`src/rtl/seq_divider16.sv`:
```
// seq_divider16: unsigned restoring divider, one quotient bit per clock.
// A (with one guard bit) and Q form a single shift register, and M holds
// the divisor. A start/done handshake wraps the datapath.
// Divide-by-zero skips the iterations and reports all-ones / dividend.
module seq_divider16 #(
   parameter int WIDTH = 16
) (
   input  logic             clk,
   input  logic             re,
   input  logic             start,
   input  logic [WIDTH-1:0] dividend,
   input  logic [WIDTH-1:0] divisor,
   output logic             busy,
   output logic             done,
   output logic [WIDTH-1:0] quotient,
   output logic [WIDTH-1:0] remainder,
   output logic             div_by_zero
);

   localparam int CW = $clog2(WIDTH + 1);

   typedef enum logic [1:0] {
      IDLE = 2'd0,
      CALC = 2'd1,
      DONE = 2'd2
   } state_t;

   state_t           state_r, state_nx;
   logic [WIDTH:0]   a_r, a_sh, a_nx, diff;
   logic [WIDTH-1:0] q_r, q_nx;
   logic [WIDTH:0]   m_r;
   logic [CW-1:0]    count_r;
   logic             last_iter;

   assign busy      = (state_r != IDLE);
   assign done      = (state_r == DONE);
   assign last_iter = (count_r == CW'(1));

   // One restoring step: shift {A,Q} left, trial-subtract M, and keep or restore A.
   always_comb begin
      // NOTE: every combinational output gets a default first so no path leaves it unassigned (no latch).
      a_sh = {a_r[WIDTH-1:0], q_r[WIDTH-1]};
      diff = a_sh - m_r;
      a_nx = a_sh;
      q_nx = {q_r[WIDTH-2:0], 1'b0};
      if (!diff[WIDTH]) begin
         a_nx = diff;
         q_nx = {q_r[WIDTH-2:0], 1'b1};
      end
   end

   // Next-state logic. A zero divisor goes straight to DONE.
   always_comb begin
      state_nx = state_r;
      unique case (state_r)
         IDLE:    if (start) state_nx = (divisor == '0) ? DONE : CALC;
         CALC:    if (last_iter) state_nx = DONE;
         DONE:    state_nx = IDLE;
         default: state_nx = IDLE;
      endcase
   end

   // State register.
   always_ff @(posedge clk or negedge re) begin
      // NOTE: sequential state uses non-blocking assignments so every flop samples pre-edge values.
      if (!re) state_r <= IDLE;
      else     state_r <= state_nx;
   end

   // Datapath and result registers. Results load only on the edge that enters DONE.
   always_ff @(posedge clk or negedge re) begin
      if (!re) begin
         a_r         <= '0;
         q_r         <= '0;
         m_r         <= '0;
         count_r     <= '0;
         quotient    <= '0;
         remainder   <= '0;
         div_by_zero <= 1'b0;
      end else begin
         unique case (state_r)
            IDLE: begin
               if (start) begin
                  if (divisor == '0) begin
                     quotient    <= '1;
                     remainder   <= dividend;
                     div_by_zero <= 1'b1;
                  end else begin
                     a_r     <= '0;
                     q_r     <= dividend;
                     m_r     <= {1'b0, divisor};
                     count_r <= CW'(WIDTH);
                  end
               end
            end
            CALC: begin
               a_r     <= a_nx;
               q_r     <= q_nx;
               count_r <= count_r - CW'(1);
               if (last_iter) begin
                  quotient    <= q_nx;
                  remainder   <= a_nx[WIDTH-1:0];
                  div_by_zero <= 1'b0;
               end
            end
            default: ;
         endcase
      end
   end

endmodule

```
`config.mk`:
```
export PLATFORM = asap7
export DESIGN_NAME = seq_divider16
export DESIGN_NICKNAME = d
export VERILOG_FILES = /design/src/rtl/seq_divider16.sv
export SDC_FILE = /design/constraint.sdc
export NUM_CORES = 1
export LEC_CHECK = 0
export BUFFER_PORTS_ARGS = -buffer_cell BUFx2_ASAP7_75t_R
export CAP_MARGIN = 20
export CORE_UTILIZATION = 64
export CORNER = TC
export CTS_BUF_LIST = BUFx16f_ASAP7_75t_R
export CTS_CLUSTER_SIZE = 24
export DETAILED_ROUTE_END_ITERATION = 8
export PLACE_DENSITY = 0.88
export SLEW_MARGIN = 20
export SYNTH_ARGS = -nofsm -noshare
export SYNTH_HDL_FRONTEND = slang
export SYNTH_SLANG_ARGS = --single-unit
```
`constraint.sdc`:
```
# times in ps, capacitances in fF
create_clock -name clk -period 600 [get_ports clk]
set_clock_uncertainty 20 [all_clocks]
set_input_delay 60 -clock clk [delete_from_list [all_inputs] [get_ports clk]]
set_output_delay 60 -clock clk [all_outputs]
set_load 1 [all_outputs]
```
# Yosys cells after proc, flatten, opt, wreduce, memory -nomap -nowiden
# Index checks and enable logic that the tools add are counted.
[word_totals]
ff_bits = 88
input_bits = 35
output_inout_bits = 35
wordCells = 53
[classes]
n_addsub = 2
n_eq_ne = 7
mux = 27
bitwise = 1
reduce_logical = 8
[ops]
columns = ["operator", "n"]
rows = [
  ["two-way mux 16 bit", 11],
  ["case mux 16 bit (2 select lines)", 4],
  ["subtractor 17 x 16 -> 17 bit", 1],
  ["logical NOT 16 bit", 1],
  ["two-way mux 5 bit", 2],
  ["case mux 5 bit (2 select lines)", 1],
  ["!= test 2 bit, second input constant", 4],
  ["two-way mux 2 bit", 3],
  ["AND reduction 3 bit", 2],
  ["== test 5 x 1 -> 1 bit, second input constant", 1],
  ["subtractor 5 x 1 -> 5 bit, second input constant", 1],
  ["two-way mux 1 bit", 4],
  ["case mux 2 bit (2 select lines)", 1],
  ["AND reduction 4 bit", 1],
  ["nonzero test 2 bit", 2],
  ["== test 2 x 1 -> 1 bit, second input constant", 1],
  ["== test 2 bit, second input constant", 1],
  ["logical NOT 2 bit", 1],
  ["case mux 1 bit (2 select lines)", 1],
  ["AND reduction 2 bit", 1],
  ["NOT 1 bit", 1],
]

# Logic depth before layout (Yosys ltp)
[logic_depth]
ltp_word = 4
depth_mapped = 13
ltp_nobuf = 10

# Least setup slack after synthesis
# Ideal clock, no wire load.
[synth_path]
kind = "register to register"
startpoint = "register m_r[0]"
endpoint = "register remainder[12]"
setup_time_ps = 8.6
arrival_ps = 385.9
required_time_ps = 571.4
slack_ps = 185.5
stages_incl_launch_ff = 14
n_path_buf = 3
synth_period_minus_slack_ps = 414.5
cell_sequence = "DFFASRHQNx1 > INVx1 > AND2x2 > FAx1 > MAJx2 > MAJx2 > AO21x1 > BUFx6f > AOI21x1 > OA21x2 > BUFx6f > BUFx12f > OAI22x1 > OA22x2"
[synth_via]
elab_chain_len = 4
[synth_lines]
columns = ["element", "line", "rtl"]
rows = [
  ["start, declared", "31", "logic [WIDTH:0] m_r;"],
  ["start signal, assigned", "91", "m_r <= {1'b0, divisor};"],
  ["subtractor 17 x 16 -> 17 bit", "43", "diff = a_sh - m_r;"],
  ["two-way mux 16 bit", "46", "if (!diff[WIDTH]) begin"],
  ["two-way mux 16 bit", "100", "if (last_iter) begin"],
  ["case mux 16 bit (2 select lines)", "81", "unique case (state_r)"],
  ["end signal, assigned", "86", "remainder <= dividend;"],
  ["end signal, assigned", "102", "remainder <= a_nx[WIDTH-1:0];"],
  ["end, declared", "16", "output logic [WIDTH-1:0] remainder,"],
]
# No other way between the ends. The select of a mux whose other input is x is not followed.
# A chain may end at the register's enable or synchronous reset.

# Worst setup path in the final report
[layout_path]
startpoint = "register m_r[0]"
endpoint = "register remainder[15]"
# Same word-level chain as after synthesis.

==> impl_results.md <==
* HP Class: input port to asynchronous set/reset pin
* Critical Path Start Type: flop
* Reg2reg start: m_r[0]$_DFFE_PN0P_
* Fmax at ~2100 MHz
* Die Wd at approximately 13 um
* Global route overflow at 0
* Top Metal Used: M5
* Count of cell types in the netlist at 44
* Post-CTS sizing at 0
* CTS max path bufs at 2
* TNS Setup at 0 ps
* Syn Area/Cell at ~0.15 um2
* Vias at between 5000 and 6000
* Tmin final at between 400 and 500 ps
* Core footprint at between 100 and 150 um2
* Detail Route M3 WL at 884 um
* WL M4 at about 200 um
* DR pass1 iterations at 4
* Total of max-cap violations at 0
* Top cell type's share of synthesized area at a little over two fifths
* Dpl hpwl at roughly 1200 um
* Critical path fanouts, max at 16
* CP endpoint: remainder[15]$_DFFE_PN0P_
* FF+latch count, synth at 88
* Async set or reset register ratio after synthesis at 100%
* Status: complete, no violations
* Crit Reg-Reg Endpoint: remainder[15]$_DFFE_PN0P_
* Reg2Reg Setup Slack at 122 ps
* Slowest cell on crit path: OA21x2
* DR vias/cell at roughly 7.6
* Yosys top cell by area: DFFASRHQNx1
* Starting density of the core at roughly 65%
* WP buf/inv at 1
* GP Congestion at approximately 0.57
* Clk slew on worst S/H paths at about 12 ps
* Prevailing post-synth register cell: DFFASRHQNx1
* Crit path launch: m_r[0]$_DFFE_PN0P_
* Clock tree sinks at 88
* Clk Latency, worst-skew pair at between 40 and 50 ps
* Setup bufs post-CTS at 0
* Antenna Cells at 0
* Vias in the first global route at around 5500
* CP endpoint kind: flop
* Delay-heaviest family, CP: compound AO/OA/AOI/OAI gates
* Num CTS Buffers at 9
* Reg2Reg Depth at 10
* DRC Markers at 0
* First DRT Iteration DRCs at between 200 and 250
* Filler Cells Inserted at between 500 and 600
* Die area at approximately 170 um2
* Port Buffers at 69
* Crit path cell chain: INVx1 > AND2x2 > FAx1 > MAJx2 > MAJx2 > AO21x1 > AOI21x1 > OA21x2 > OAI22x1 > OA22x2
* Most frequent cell on the critical path: MAJx2
* Crit path depth at 10
* Worst-Margin Slew at 178 ps
* Crit path DAT at 500 ps
* Top area cells in the synthesized netlist: DFFASRHQNx1 43%, INVx1 5.0%, OA222x2 4.7%
* Crit Path Class: flop to flop
* Total power per unit cell area at ~15000 nW/um2
* Final Util at around three quarters
* Tot GR Track Use at approximately an eighth
* Max VDD drop at a little under 8 mV
* Yosys warning total at 1
* Leakage power at approximately 60 nW
* Final period util at roughly four fifths
* Final setup violation count at 0
* Finished Layout Cells at around 760
* Max H-tree Level at 3
* Per-cell routed wire length at between 2 and 2.5 um
* First-pass GRT wire length at roughly 2600 um
* ANT nets after route at 0
* CTS tree: done
* Final WL at 1640 um
* Mapped Area at just under 80 um2
* Slowest stage delay, CP at a little under 70 ps
* Slew Viols, Final at 0
* Final net count at between 700 and 800
* Io pins at 70
* Clock root cell: BUFx16f
* CP required at around 620 ps
* Die Ht at about 13 um
* # rows at 40
* Largest net degree at the start of global routing at 56
* M2 wire length at a little over 500 um
* Area Growth Syn to Fin at 17.0%
* Hold Vio Cnt, Final at 0
* Placed insts at 746
* RSZ-0062 raised after global routing: no
* Layout cell share with drive strength beyond 1 at approximately a third
* Cells after synthesis at 530
* Slew headroom at between 40% and 50%
* Hold buffers post-CTS at 0
* Total Power at about 1.4 mW
* Seq/Total Area, Yosys at a little over two fifths
## stage by stage
stage	instance area, um2	hold WS (ps)	worst slack, ps
after floorplan	81.3	18.8	186
after global placement	86.8	39.8	137
after detailed placement	86.8	40.6	126
after CTS	90.6	5.87	127
after global routing	90.6	8.02	112
final	90.6	5.56	122
## power breakdown
part	total [mW]	internal, mW	switching (mW)	leakage, nW
Combinational	0.805	0.408	0.397	39.4
Sequential	0.368	0.298	0.0701	15.5
Clock	0.189	0.110	0.0786	5.45
## final cells by class
cell class	instances	area, um2	share of cell area [%]
Tap cell	80	2.33	2.57
Multi-Input combinational cell	326	37.8	41.8
Tie cell	88	3.85	4.25
Clock buffer	9	2.89	3.19
Inverter	90	3.97	4.38
Sequential cell	88	33.4	36.8
Clock inverter	7	0.904	0.997
Timing Repair Buffer	74	5.48	6.05
## state kept, by name (all words and copies together) (netlist names)
name,flops
quotient,16
count_r,5
q_r,16
div_by_zero,1
state_r,2
m_r,16
remainder,16
a_r,16
## cells in the mapped netlist, drive strengths merged (5+ instances only)
| cell type | number |
|---|---|
| OA211 | 5 |
| BUF | 25 |
| OR3 | 25 |
| OA222 | 21 |
| AO21 | 38 |
| NOR2 | 10 |
| OA22 | 14 |
| OA21 | 35 |
| OR4 | 9 |
| AO22 | 17 |
| OAI22 | 9 |
| INV | 90 |
| AND3 | 24 |
| DFFASRHQN | 88 |
| AND2 | 30 |
| NAND2 | 18 |
| AND4 | 5 |
| XNOR2 | 25 |
## placed cells by master (no fill, tap or decap), types with 6 or more instances in the layout
master	netlist	final
OAI22x1	9	9
NAND2x1	18	18
OR4x1	9	9
AND3x1	23	23
INVx1	88	89
NOR2x1	10	10
AO22x1	16	16
AO21x1	35	35
OR3x1	25	25
BUFx16f	0	9
TIEHIx1	1	88
DFFASRHQNx1	88	88
OA22x2	14	14
XNOR2x1	6	6
OA222x2	21	21
XNOR2x2	19	19
BUFx3	2	6
BUFx2	19	68
OA21x2	35	35
AND2x2	29	29
## cells by family after synthesis
logic type / Yosys count / synth area share [%]
other cells: 1 / 0.0565
xor+xnor: 28 / 5.91
buf+inv: 115 / 8.04
compound gates: 167 / 27.2
simple gates: 126 / 14.8
fa+ha+maj: 5 / 0.941
flops: 88 / 43.1
## per-layer routing
metal	track usage, %	vias up
M7	0	-
M6	0	0
M5	2.99	0
M4	3.02	65
M3	26.8	490
M2	26.5	3175
M1	-	2073
## how the worst min path moves through the flow
stage | cells past startpoint | slack (ps) | end | startpoint
2_1_floorplan | 0 | 19 | a_r[0]$_DFFE_PN0P_ | re
3_3_place_gp | 1 | 40 | remainder[5]$_DFFE_PN0P_ | remainder[5]$_DFFE_PN0P_
3_5_place_dp | 1 | 41 | remainder[5]$_DFFE_PN0P_ | remainder[5]$_DFFE_PN0P_
4_1_cts | 1 | 6 | m_r[13]$_DFFE_PN0P_ | re
5_1_grt | 1 | 8 | m_r[12]$_DFFE_PN0P_ | re
6_report | 1 | 6 | m_r[12]$_DFFE_PN0P_ | re
Power figures use the tool's default switching activity.
